<file path="src/rtl/seq_divider32.sv">
// seq_divider32: multi-cycle restoring integer divider, one quotient bit per clock.
// Companion to the ALU32 shift-add multiplier; shares its clock and reset.
// Optional build macro SIGNED_DIV_EN: two's-complement operands, with an extra
// FIX state that restores the result signs (truncation toward zero).
module seq_divider32 #(
    parameter int WIDTH = 32
) (
    input  logic             clk,
    input  logic             reset,
    input  logic             start,
    input  logic [WIDTH-1:0] a,
    input  logic [WIDTH-1:0] b,
    output logic             busy,
    output logic             done,
    output logic [WIDTH-1:0] quotient,
    output logic [WIDTH-1:0] remainder,
    output logic             div_zero
);

    localparam int CW = $clog2(WIDTH + 1);
    localparam logic [CW-1:0] LAST_STEP = CW'(WIDTH - 1);

`ifdef SIGNED_DIV_EN
    typedef enum logic [1:0] {IDLE = 2'd0, RUN = 2'd1, DONE = 2'd2, FIX = 2'd3} state_t;
`else
    typedef enum logic [1:0] {IDLE = 2'd0, RUN = 2'd1, DONE = 2'd2} state_t;
`endif

    state_t           state_q, state_d;
    logic [WIDTH-1:0] rem_q, rem_d;
    logic [WIDTH-1:0] quo_q, quo_d;
    logic [WIDTH-1:0] div_q, div_d;
    logic [CW-1:0]    count_q, count_d;
    logic             busy_q, busy_d;
    logic             done_q, done_d;
    logic             divZero_q, divZero_d;
    logic [WIDTH-1:0] quotient_q, quotient_d;
    logic [WIDTH-1:0] remainder_q, remainder_d;

    // The partial remainder is kept WIDTH bits wide: after each restoring step it
    // is strictly below the divisor, so only the shifted intermediate needs the
    // extra bit for the compare.
    logic [WIDTH:0]   shiftedRem;
    logic             canSub;
    logic [WIDTH-1:0] stepRem;
    logic [WIDTH-1:0] stepQuo;
    logic [WIDTH-1:0] magA;
    logic [WIDTH-1:0] magB;
    logic [WIDTH-1:0] zeroRem;

    assign shiftedRem = {rem_q, quo_q[WIDTH-1]};
    assign canSub     = (shiftedRem >= {1'b0, div_q});
    assign stepRem    = canSub ? (shiftedRem[WIDTH-1:0] - div_q) : shiftedRem[WIDTH-1:0];
    assign stepQuo    = {quo_q[WIDTH-2:0], canSub};

`ifdef SIGNED_DIV_EN
    logic [WIDTH-1:0] aRaw_q, aRaw_d;
    logic             negQuo_q, negQuo_d;
    logic             negRem_q, negRem_d;

    // Operands are divided as magnitudes; the most-negative value maps onto itself,
    // which read as unsigned is exactly its magnitude.
    assign magA    = a[WIDTH-1] ? -a : a;
    assign magB    = b[WIDTH-1] ? -b : b;
    assign zeroRem = aRaw_q;
`else
    assign magA    = a;
    assign magB    = b;
    // With no steps taken yet the working quotient still holds the dividend.
    assign zeroRem = quo_q;
`endif

    // Next-state and datapath decode for the IDLE/RUN/DONE(/FIX) sequence.
    always_comb begin
        state_d     = state_q;
        rem_d       = rem_q;
        quo_d       = quo_q;
        div_d       = div_q;
        count_d     = count_q;
        busy_d      = busy_q;
        done_d      = 1'b0;
        divZero_d   = 1'b0;
        quotient_d  = quotient_q;
        remainder_d = remainder_q;
`ifdef SIGNED_DIV_EN
        aRaw_d      = aRaw_q;
        negQuo_d    = negQuo_q;
        negRem_d    = negRem_q;
`endif
        case (state_q)
            IDLE, DONE: begin
                state_d = IDLE;
                if (start) begin
                    rem_d   = '0;
                    quo_d   = magA;
                    div_d   = magB;
                    count_d = '0;
                    busy_d  = 1'b1;
                    state_d = RUN;
`ifdef SIGNED_DIV_EN
                    aRaw_d   = a;
                    negQuo_d = a[WIDTH-1] ^ b[WIDTH-1];
                    negRem_d = a[WIDTH-1];
`endif
                end
            end
            RUN: begin
                if (div_q == '0) begin
                    state_d     = DONE;
                    busy_d      = 1'b0;
                    done_d      = 1'b1;
                    divZero_d   = 1'b1;
                    quotient_d  = '1;
                    remainder_d = zeroRem;
                end else begin
                    rem_d   = stepRem;
                    quo_d   = stepQuo;
                    count_d = count_q + CW'(1);
                    if (count_q == LAST_STEP) begin
`ifdef SIGNED_DIV_EN
                        state_d = FIX;
`else
                        state_d     = DONE;
                        busy_d      = 1'b0;
                        done_d      = 1'b1;
                        quotient_d  = stepQuo;
                        remainder_d = stepRem;
`endif
                    end
                end
            end
`ifdef SIGNED_DIV_EN
            FIX: begin
                state_d     = DONE;
                busy_d      = 1'b0;
                done_d      = 1'b1;
                quotient_d  = negQuo_q ? -quo_q : quo_q;
                remainder_d = negRem_q ? -rem_q : rem_q;
            end
`endif
            default: begin
                state_d = IDLE;
                busy_d  = 1'b0;
            end
        endcase
    end

    // State and working registers; reset aborts any division in flight.
    always_ff @(posedge clk or posedge reset) begin
        if (reset) begin
            state_q     <= IDLE;
            rem_q       <= '0;
            quo_q       <= '0;
            div_q       <= '0;
            count_q     <= '0;
            busy_q      <= 1'b0;
            done_q      <= 1'b0;
            divZero_q   <= 1'b0;
            quotient_q  <= '0;
            remainder_q <= '0;
`ifdef SIGNED_DIV_EN
            aRaw_q      <= '0;
            negQuo_q    <= 1'b0;
            negRem_q    <= 1'b0;
`endif
        end else begin
            state_q     <= state_d;
            rem_q       <= rem_d;
            quo_q       <= quo_d;
            div_q       <= div_d;
            count_q     <= count_d;
            busy_q      <= busy_d;
            done_q      <= done_d;
            divZero_q   <= divZero_d;
            quotient_q  <= quotient_d;
            remainder_q <= remainder_d;
`ifdef SIGNED_DIV_EN
            aRaw_q      <= aRaw_d;
            negQuo_q    <= negQuo_d;
            negRem_q    <= negRem_d;
`endif
        end
    end

    assign busy      = busy_q;
    assign done      = done_q;
    assign div_zero  = divZero_q;
    assign quotient  = quotient_q;
    assign remainder = remainder_q;

endmodule

</file>
<file path="config.mk">
export PLATFORM = asap7
export DESIGN_NAME = seq_divider32
export DESIGN_NICKNAME = d
export VERILOG_FILES = /design/src/rtl/seq_divider32.sv
export SDC_FILE = /design/constraint.sdc
export NUM_CORES = 1
export LEC_CHECK = 0
export ABC_AREA = 0
export BUFFER_PORTS_ARGS = -buffer_cell BUFx2_ASAP7_75t_R
export CORE_MARGIN = 0.75
export CORE_UTILIZATION = 50
export CORNER = TC
export DETAILED_ROUTE_END_ITERATION = 10
export PLACE_DENSITY = 0.71
export SYNTH_ARGS = -nofsm -noshare
export SYNTH_HDL_FRONTEND = slang
export SYNTH_SLANG_ARGS = --single-unit
</file>
<file path="constraint.sdc">
# times in ps, capacitances in fF
create_clock -name clk -period 572 [get_ports clk]
set_input_delay 85.8 -clock clk [delete_from_list [all_inputs] [get_ports clk]]
set_output_delay 85.8 -clock clk [all_outputs]
set_load 0.5 [all_outputs]
</file>
==> results of run 1 <==
-- metrics by stage --
| step | cell area, um^2 | hold WS [ps] | cells |
|---|---|---|---|
| after detailed placement | 177.2 | 58.68 | 1523 |
| after floorplan | 168.0 | 55.04 | 1315 |
| after CTS | 183.0 | 17.02 | 1555 |
| after global routing | 183.0 | 9.869 | 1555 |
| after global placement | 177.2 | 57.00 | 1523 |
| final | 183.0 | 7.847 | 1555 |
-- flip-flops by register name, summed over array words and instances, names as in the netlist --
name       cells
done           1
div_q         32
count_q        6
quo_q         32
quotient      32
div_zero       1
state_q        2
rem_q         32
busy           1
remainder     32
-- worst paths after layout --
check | depth (start not counted) | to
max reg2reg | 7 | remainder[8]
min | 2 | quotient[23]
min reg2reg | 1 | busy
min in group clk | 2 | div_q[19]
max | 7 | remainder[8]
max in group asynchronous | 3 | div_q[5]
-- metal layers --
layer	share of wire, %	vias up	routed length [um]
M2	39	6509	1354
M6	0	0	0
M3	49	720	1691
M4	9.5	97	328
M7	0	-	0
M5	2.0	0	68
M1	-	4247	-
-- cell usage in the layout, fill, tap and decap left out, drive strengths merged, types with 3 or more instances in the layout --
cell         n
XOR2         8
AO32        15
NAND2      119
OAI22       13
AND5         6
OA211       45
AND4        16
CKINVDC      3
BUF        162
DFFASRHQN  171
MAJ          8
AOI211       4
AND2        83
AND3        76
AO21       111
NOR2         7
AO221       10
OR2         16
XNOR2       74
AOI21       34
AO22        23
OAI21        8
OA21        51
TIEHI      171
OR3          7
INV        150
OA31         4
AO222       18
-- logic make-up after synthesis --
logic type               share of synthesized area, %
other                                         0.02724
AND/OR/NAND/NOR                                 19.01
AO/OA/AOI/OAI                                   24.18
adder cells (fa/ha/maj)                        0.7808
flip-flops                                      40.36
XOR/XNOR                                        8.389
buffers and inverters                           7.254
-- power groups by stage --
| stage | combinational [W] | clock (W) | sequential [W] |
|---|---|---|---|
| finish | 0.00152 | 0.000304 | 0.000769 |
| CTS | 0.00152 | 0.000306 | 0.000767 |
| floorplan | 0.00137 | 0 | 0.000721 |
| detailed placement | 0.00151 | 0 | 0.000775 |
| global route | 0.00159 | 0.000319 | 0.000781 |
| global placement | 0.00150 | 0 | 0.000772 |
-- area by class of cell --
| cell class | instances | area share [%] |
|---|---|---|
| tap | 132 | 2.103 |
| timing repair buffer | 142 | 5.856 |
| clock inverter | 12 | 1.020 |
| sequential | 171 | 35.42 |
| inverter | 141 | 3.402 |
| tie | 171 | 4.087 |
| multi-input combinational | 766 | 45.95 |
| clock buffer | 20 | 2.159 |
==> flow_summary_export.csv, run 1 <==
group,metric,value,unit
place,hpwl,2.548,mm
cts,cts_buffer_depth,2,
worst_setup_path,crit_buf_inv,2,
finish,seq_area,64.82,um^2
timing,fmax,1.881,GHz
timing,slew_headroom,32.86,%
drt,drt_iter0_markers,361,
job,cap_violations,0,
power,p_sw,0.001045,W
cts,postCtsHoldBufs,0,
place,numPortBuffers,133,
worst_setup_path,slowest_delay,116,ps
place,place.gp.congestion,0.5886,
place,post-place-ws,62.66,ps
power,p_int,0.001550,W
drt,ant_nets,0,
finish,num-fill-cells,1749,
worst_setup_path,cp.required,638,ps
cts,clock_sinks,171,
grt,grtUsagem3,21.89,%
logic_synthesis,yosysUniqueCellTypes,46,
drt,routedWlPerCell,2.214,um
logic_synthesis,yosysTopAreaCellShare,40.36,%
die,die_area,377.2,um^2
worst_setup_path,worst-setup-path-type,"flop to flop",
grt,grt_pass1_wl,5.358,mm
worst_setup_path,worstPathArrival,598,ps
power,peakVddDrop,4.383,mV
die,coreArea,318.5,um^2
cts,post_cts_resized,0,
min_path,hp-class,"input port to asynchronous set/reset pin",
timing,hold_viol_final,0,
timing,period_share,92.94,%
logic_synthesis,ys_ff_latch,171,
worst_setup_path,cp_common_cell,"AND4x1",
power,power_frac_comb,58.6,%
grt,grt_overflow_total,0,
finish,layout-drive-gt1-share,33.38,%
power,power_frac_seq,29.6,%
logic_synthesis,synth_most_common_cell,"DFFASRHQNx1",
timing,slew_violations,0,
power,power.density,14180,nW/um^2
die,core.rowCount,66,
cts,cts_htree_levels,4,
worst_setup_path,crit_family,"buffers and inverters",
logic_synthesis,synthFlopType,"DFFASRHQNx1",
drt,drc_errors,0,
timing,rsz0062_at_grt,"no",
finish,antenna_cells,0,
drt,vias,11570,
grt,m2_usage,26.99,%
worst_setup_path,startpoint,"div_q[26]",
cts,clkLatencyLatePin,88,ps
worst_setup_path,endpoint_kind,"flop",
logic_synthesis,yosysWarningCount,1,
logic_synthesis,synth_area_leader_cell,"DFFASRHQNx1",
run_status,outcome,"completed",
drt,viasPerCell,7.442,
timing,setup_viol,0,
power,switching_share,40.28,%
timing,min_period,531.6,ps
worst_setup_path,slowest_stage,"INVx1",
logic_synthesis,yosysSeqAreaShare,40.36,%
grt,grt_use_m4,2.459,%
timing,skew,6.864,ps
logic_synthesis,syn_area_per_cell,0.1403,um^2
die,die_h,19.42,um
die,ios,134,
finish,multi_input_area,84.08,um^2
finish,fin_util,57.45,%
worst_setup_path,crit_chain,"AND4x1, AND5x1, AND4x1, NAND2x2, BUFx3, INVx1, AO222x2",
timing,final.setup.tns,0,ps
grt,grt_pass1_vias,10270,
drt,drt_wl_total,3.443,mm
finish,nNetsFinal,1478,
cts,cts_buffers,17,
logic_synthesis,ys_top_cells_by_count,"DFFASRHQNx1, INVx1, NAND2x1, AO21x1, AND2x2",
cts,cts_tree,"built",
finish,area_growth,13.94,%
grt,grt_busiest_layer,"M2",
cts,root_buffer,"BUFx4",
worst_setup_path,rrSetupSlack,40,ps
logic_synthesis,netlist_area,160.6,um^2
logic_synthesis,synth_cells,1145,
die,die_w,19.42,um
timing,fin_ws,40.36,ps
logic_synthesis,async_flop_share,100.0,%
cts,cts_setup_buffers,0,
die,initial_utilization,50.42,%
cts,clkTransAtPathRegs,18,ps
worst_setup_path,r2r-start,"div_q[26]",
power,total_power,0.002595,W
power,power_frac_clock,11.7,%
timing,tightest_slew,214.9,ps
power,p_leak,132.8,nW
drt,drt_first_pass_iters,4,
worst_setup_path,cp-start-kind,"flop",
grt,grt_max_degree,113,
logic_synthesis,synth_area_leaders,"DFFASRHQNx1, NAND2x1, AO21x1",
worst_setup_path,path_max_fanout,45,
grt,grt.total_usage,10.93,%
Note: power is estimated with default switching activity, not from simulation.
==> inputs of run 2 (changes only) <==
CORE_MARGIN = not set   (was 0.75)
==> run 2 against run 1 <==
Cell count stayed put. Sequential cell count stayed put. Die area is 5.2% higher. Global-route usage decreased by 0.24 points. Largest power group unchanged. Highest routed layer unchanged.
==> flow_summary_export.csv, run 2 (synthesized netlist as in run 1, its figures left out) <==
group,metric,value,unit
die,coreArea,318.5,um^2
drt,routedWlPerCell,2.207,um
timing,slew_violations,0,
timing,period_share,81.95,%
timing,skew,6.499,ps
die,ios,134,
place,numPortBuffers,133,
timing,rsz0062_at_grt,"no",
worst_setup_path,worst-setup-path-type,"flop to flop",
power,total_power,0.002588,W
power,peakVddDrop,4.099,mV
die,initial_utilization,50.42,%
finish,antenna_cells,0,
cts,cts_htree_levels,4,
place,hpwl,2.568,mm
worst_setup_path,r2r-end,"remainder[14]",
grt,grt_max_degree,97,
drt,vias,11560,
die,die_h,19.92,um
drt,drc_errors,0,
worst_setup_path,endpoint_kind,"flop",
grt,grt_overflow_total,0,
cts,clock_sinks,171,
timing,hold_viol_final,0,
finish,num-fill-cells,1753,
grt,grtUsagem3,21.40,%
power,power_frac_comb,58.9,%
grt,grt_pass1_wl,5.415,mm
timing,min_period,468.7,ps
grt,m2_usage,26.63,%
cts,clkTransAtPathRegs,19,ps
min_path,min_from,"b[14]",
power,power_frac_seq,29.6,%
drt,drt_first_pass_iters,6,
die,core.rowCount,66,
worst_setup_path,crit_path_end,"remainder[14]",
drt,viasPerCell,7.432,
cts,cts_buffer_depth,2,
worst_setup_path,r2r-start,"count_q[0]",
power,power.density,14190,nW/um^2
grt,grt_busiest_layer,"M2",
worst_setup_path,startpoint,"count_q[0]",
job,cap_violations,0,
worst_setup_path,worstPathArrival,545,ps
cts,cts_tree,"built",
worst_setup_path,cp-start-kind,"flop",
finish,multi_input_area,84.08,um^2
min_path,hp-class,"input port to flop",
run_status,outcome,"completed",
finish,layout-drive-gt1-share,33.38,%
drt,ant_nets,0,
cts,cts_buffers,17,
worst_setup_path,path_max_fanout,35,
cts,cts_setup_buffers,0,
grt,grt_use_m4,2.256,%
finish,layout_common_cells,"DFFASRHQNx1, TIEHIx1, INVx1",
power,p_int,0.001555,W
cts,root_buffer,"BUFx4",
worst_setup_path,r2r_cells,8,
power,switching_share,39.91,%
place,place.gp.congestion,0.5755,
cts,clkLatencyLatePin,86,ps
power,p_sw,0.001033,W
finish,seq_area,64.82,um^2
timing,slew_headroom,23.30,%
finish,area_growth,13.60,%
timing,fmax,2.133,GHz
die,die_area,396.8,um^2
drt,drt_iter0_markers,389,
timing,setup_viol,0,
die,die_w,19.92,um
finish,nNetsFinal,1480,
cts,postCtsHoldBufs,0,
timing,tightest_slew,245.4,ps
power,power_frac_clock,11.4,%
grt,grt.total_usage,10.69,%
worst_setup_path,rrSetupSlack,103,ps
cts,post_cts_resized,0,
grt,grt_pass1_vias,10420,
drt,drt_wl_total,3.432,mm
power,p_leak,132.5,nW
worst_setup_path,cp.required,648,ps
timing,final.setup.tns,0,ps
[run 2: cell types whose count changed in the layout (fill, tap and decap cells not counted), sizes merged]
cell     delta
BUF         +4
INV         -2
CKINVDC     -2
[run 2: area by class of cell]
type                            instances  share of cell area, %
Multi-Input combinational cell        766                  46.09
Timing Repair Buffer                  144                  5.906
Tap cell                              132                  2.110
Tie cell                              171                  4.100
Clock buffer                           22                  2.358
Sequential cell                       171                  35.53
Inverter                              141                  3.412
Clock inverter                          8                 0.4955
[run 2: per-stage QoR]
stage	hold WS, ps	worst slack [ps]	utilization [%]	std cells	instance area (um^2)
2_1_floorplan	55.04	20.11	-	1315	168.0
6_report	20.81	103.3	57.28	1555	182.4
3_5_place_dp	57.23	109.3	55.64	1525	177.2
4_1_cts	18.34	103.9	57.28	1555	182.4
5_1_grt	14.12	85.28	57.28	1555	182.4
3_3_place_gp	56.70	117.6	55.64	1525	177.2
[run 2: worst min-delay path by stage]
stage                      to  slack, ps  depth (start not counted)
floorplan                busy         55                          1
global placement         busy         57                          1
detailed placement       busy         57                          1
CTS                 div_q[11]         18                          2
global route        div_q[14]         14                          2
finish              div_q[14]         21                          2
[run 2: worst max-delay path, stage by stage (launching register included)]
cell and delay (ps):
DFFASRHQNx1 85, OR4x1 57, NOR2x1 19, AND2x2 65
NAND2x1 24, AND2x2 56, INVx1 89, OAI22x1 26
AO21x1 29
[run 2: per-layer routing]
layer	vias to the layer above	routed length, um
M1	4248	-
M7	-	0
M5	0	78
M2	6449	1306
M4	95	370
M6	0	0
M3	764	1676
[run 2: power by group through the flow]
stage | Combinational (W) | Sequential (W) | Clock [W]
floorplan | 0.00137 | 0.000721 | 0
global route | 0.00159 | 0.000781 | 0.000310
CTS | 0.00152 | 0.000767 | 0.000298
detailed placement | 0.00152 | 0.000775 | 0
finish | 0.00153 | 0.000767 | 0.000295
global placement | 0.00150 | 0.000774 | 0
==> inputs of run 3 (changes only) <==
PLACE_DENSITY = 0.74   (was 0.71)
clock period = 380 ps   (was 572 ps; I/O delays follow)
==> run 3 against run 2 <==
First-iteration DRC count down 0.26%. Clock power up 51%. The run now ends with setup timing unresolved. Combinational power up 97%. Highest routed layer unchanged. Critical path type unchanged.
==> flow_summary_export.csv, run 3 (synthesized netlist as in run 1, its figures left out) <==
group,metric,value,unit
cts,clkLatencyLatePin,88,ps
run_status,outcome,"finished with violations",
place,numPortBuffers,133,
timing,fmax,2.421,GHz
worst_setup_path,endpoint_kind,"flop",
worst_setup_path,cp.required,446,ps
grt,grt_overflow_total,0,
worst_setup_path,r2r-end,"remainder[20]",
die,ios,134,
timing,hold_viol_final,0,
power,p_leak,165.3,nW
place,hpwl,2.816,mm
cts,cts_buffer_depth,2,
timing,skew,6.838,ps
drt,viasPerCell,7.243,
die,core.rowCount,66,
timing,fin_ws,-33.08,ps
die,initial_utilization,50.42,%
worst_setup_path,crit_chain,"INVx2, FAx1, MAJx2, OA211x2, OR2x6, AO221x1, AO21x1, XOR2x2, AND2x4, XNOR2x1, AO222x2",
worst_setup_path,cp-start-kind,"flop",
place,place.gp.congestion,0.6020,
worst_setup_path,slowest_delay,77,ps
finish,fin_util,64.30,%
grt,grt.total_usage,11.81,%
grt,grt_pass1_wl,5.899,mm
timing,slew_headroom,43.31,%
cts,cts_htree_levels,4,
min_path,hp-class,"input port to asynchronous set/reset pin",
drt,m3_length,1.898,mm
drt,drt_iter0_markers,388,
die,coreArea,318.5,um^2
job,cap_violations,0,
die,die_w,19.92,um
timing,tightest_slew,181.4,ps
cts,clkTransAtPathRegs,17,ps
die,die_h,19.92,um
timing,period_share,108.7,%
worst_setup_path,worstPathArrival,479,ps
worst_setup_path,rrSetupSlack,-33,ps
worst_setup_path,r2r_cells,11,
timing,min_period,413.1,ps
power,power.density,22020,nW/um^2
timing,slew_violations,0,
drt,drt_wl_total,3.896,mm
power,peakVddDrop,6.737,mV
finish,layout-drive-gt1-share,42.94,%
run_status,violations,"setup timing",
worst_setup_path,crit_family,"compound AO/OA/AOI/OAI gates",
finish,layout_common_cells,"DFFASRHQNx1, TIEHIx1, BUFx2",
worst_setup_path,path_max_fanout,6,
drt,routedWlPerCell,2.202,um
cts,cts_buffers,17,
cts,cts_tree,"built",
finish,num-fill-cells,1674,
timing,rsz0062_at_grt,"yes",
cts,root_buffer,"BUFx4",
drt,ant_nets,0,
grt,grt_pass1_vias,11160,
worst_setup_path,slowest_stage,"DFFASRHQNx1",
worst_setup_path,r2r-start,"div_q[1]",
worst_setup_path,worst-setup-path-type,"flop to flop",
grt,grt_max_degree,95,
die,die_area,396.8,um^2
finish,nNetsFinal,1692,
drt,dr_wl_m4,505,um
drt,drc_errors,0,
drt,drt_first_pass_iters,4,
timing,setup_viol,99,
worst_setup_path,startpoint,"div_q[1]",
drt,drt-m2-wl,1.395,mm
cts,clock_sinks,171,
finish,antenna_cells,0,
finish,area_growth,27.54,%
worst_setup_path,crit_buf_inv,1,
timing,final.setup.tns,-1756,ps
drt,vias,12810,
-- run 3: changes by cell type in the layout (fill, tap and decap cells not counted), sizes merged --
| cell | before | now |
|---|---|---|
| CKINVDC | 1 | 2 |
| INV | 148 | 150 |
| OR2 | 16 | 19 |
| BUF | 166 | 374 |
-- run 3: routing by layer --
metal,global-route usage (%),vias up,share of wire (%)
M4,2.885,101,13
M2,29.08,7038,36
M1,-,4675,-
M5,2.386,0,2.5
M3,23.51,998,49
M6,0,0,0
M7,0,-,0
-- run 3: power breakdown --
part           switching, W  internal [W]  leakage (nW)
Combinational       0.00131       0.00170           128
Clock              0.000218      0.000229          7.06
Sequential         0.000206      0.000853          30.4
-- run 3: worst register-to-register path, delay by kind of cell, from the launching register on --
kind / cells / stage delay (ps)
simple gates: 2 / 49
compound gates: 4 / 122
fa+ha+maj: 2 / 63
flops: 1 / 77
buf+inv: 1 / 23
xor+xnor: 2 / 59
-- run 3: per-stage QoR --
stage          hold WS (ps)  power, W  area, um^2  worst slack (ps)  instances
6_report              1.285  0.004510       204.8            -33.08       1769
5_1_grt              0.4861  0.004642       204.8            -42.24       1769
4_1_cts               1.613  0.004448       203.1            -31.39       1759
3_3_place_gp          57.15  0.003848       191.7            -36.79       1668
3_5_place_dp          57.34  0.003878       191.7            -40.99       1668
2_1_floorplan         55.04  0.003262       169.8            -32.60       1315
-- run 3: area by class of cell --
cell class	instances	area (um^2)	share of cell area, %
timing repair buffer	353	30.38	14.83
clock inverter	11	1.473	0.7190
tap	132	3.849	1.879
tie	171	7.480	3.652
multi-input combinational	769	86.59	42.28
sequential	171	64.82	31.65
inverter	141	6.255	3.054
clock buffer	21	3.966	1.936
-- run 3: worst max path at each step --
| stage | endpoint | slack [ps] | cells past startpoint |
|---|---|---|---|
| after floorplan | remainder[20] | -33 | 12 |
| after global placement | remainder[24] | -37 | 10 |
| after detailed placement | remainder[24] | -41 | 10 |
| after CTS | remainder[20] | -31 | 11 |
| after global routing | remainder[20] | -42 | 12 |
| final | remainder[20] | -33 | 11 |
-- run 3: what timing repair did --
item,in CTS,in global routing
setup buffers,20,7
hold buffers,33,0
hold endpoints to repair,66,0
gates cloned,6,3
setup endpoints to repair,100,108
pin swaps,58,25
resized for setup,27,22
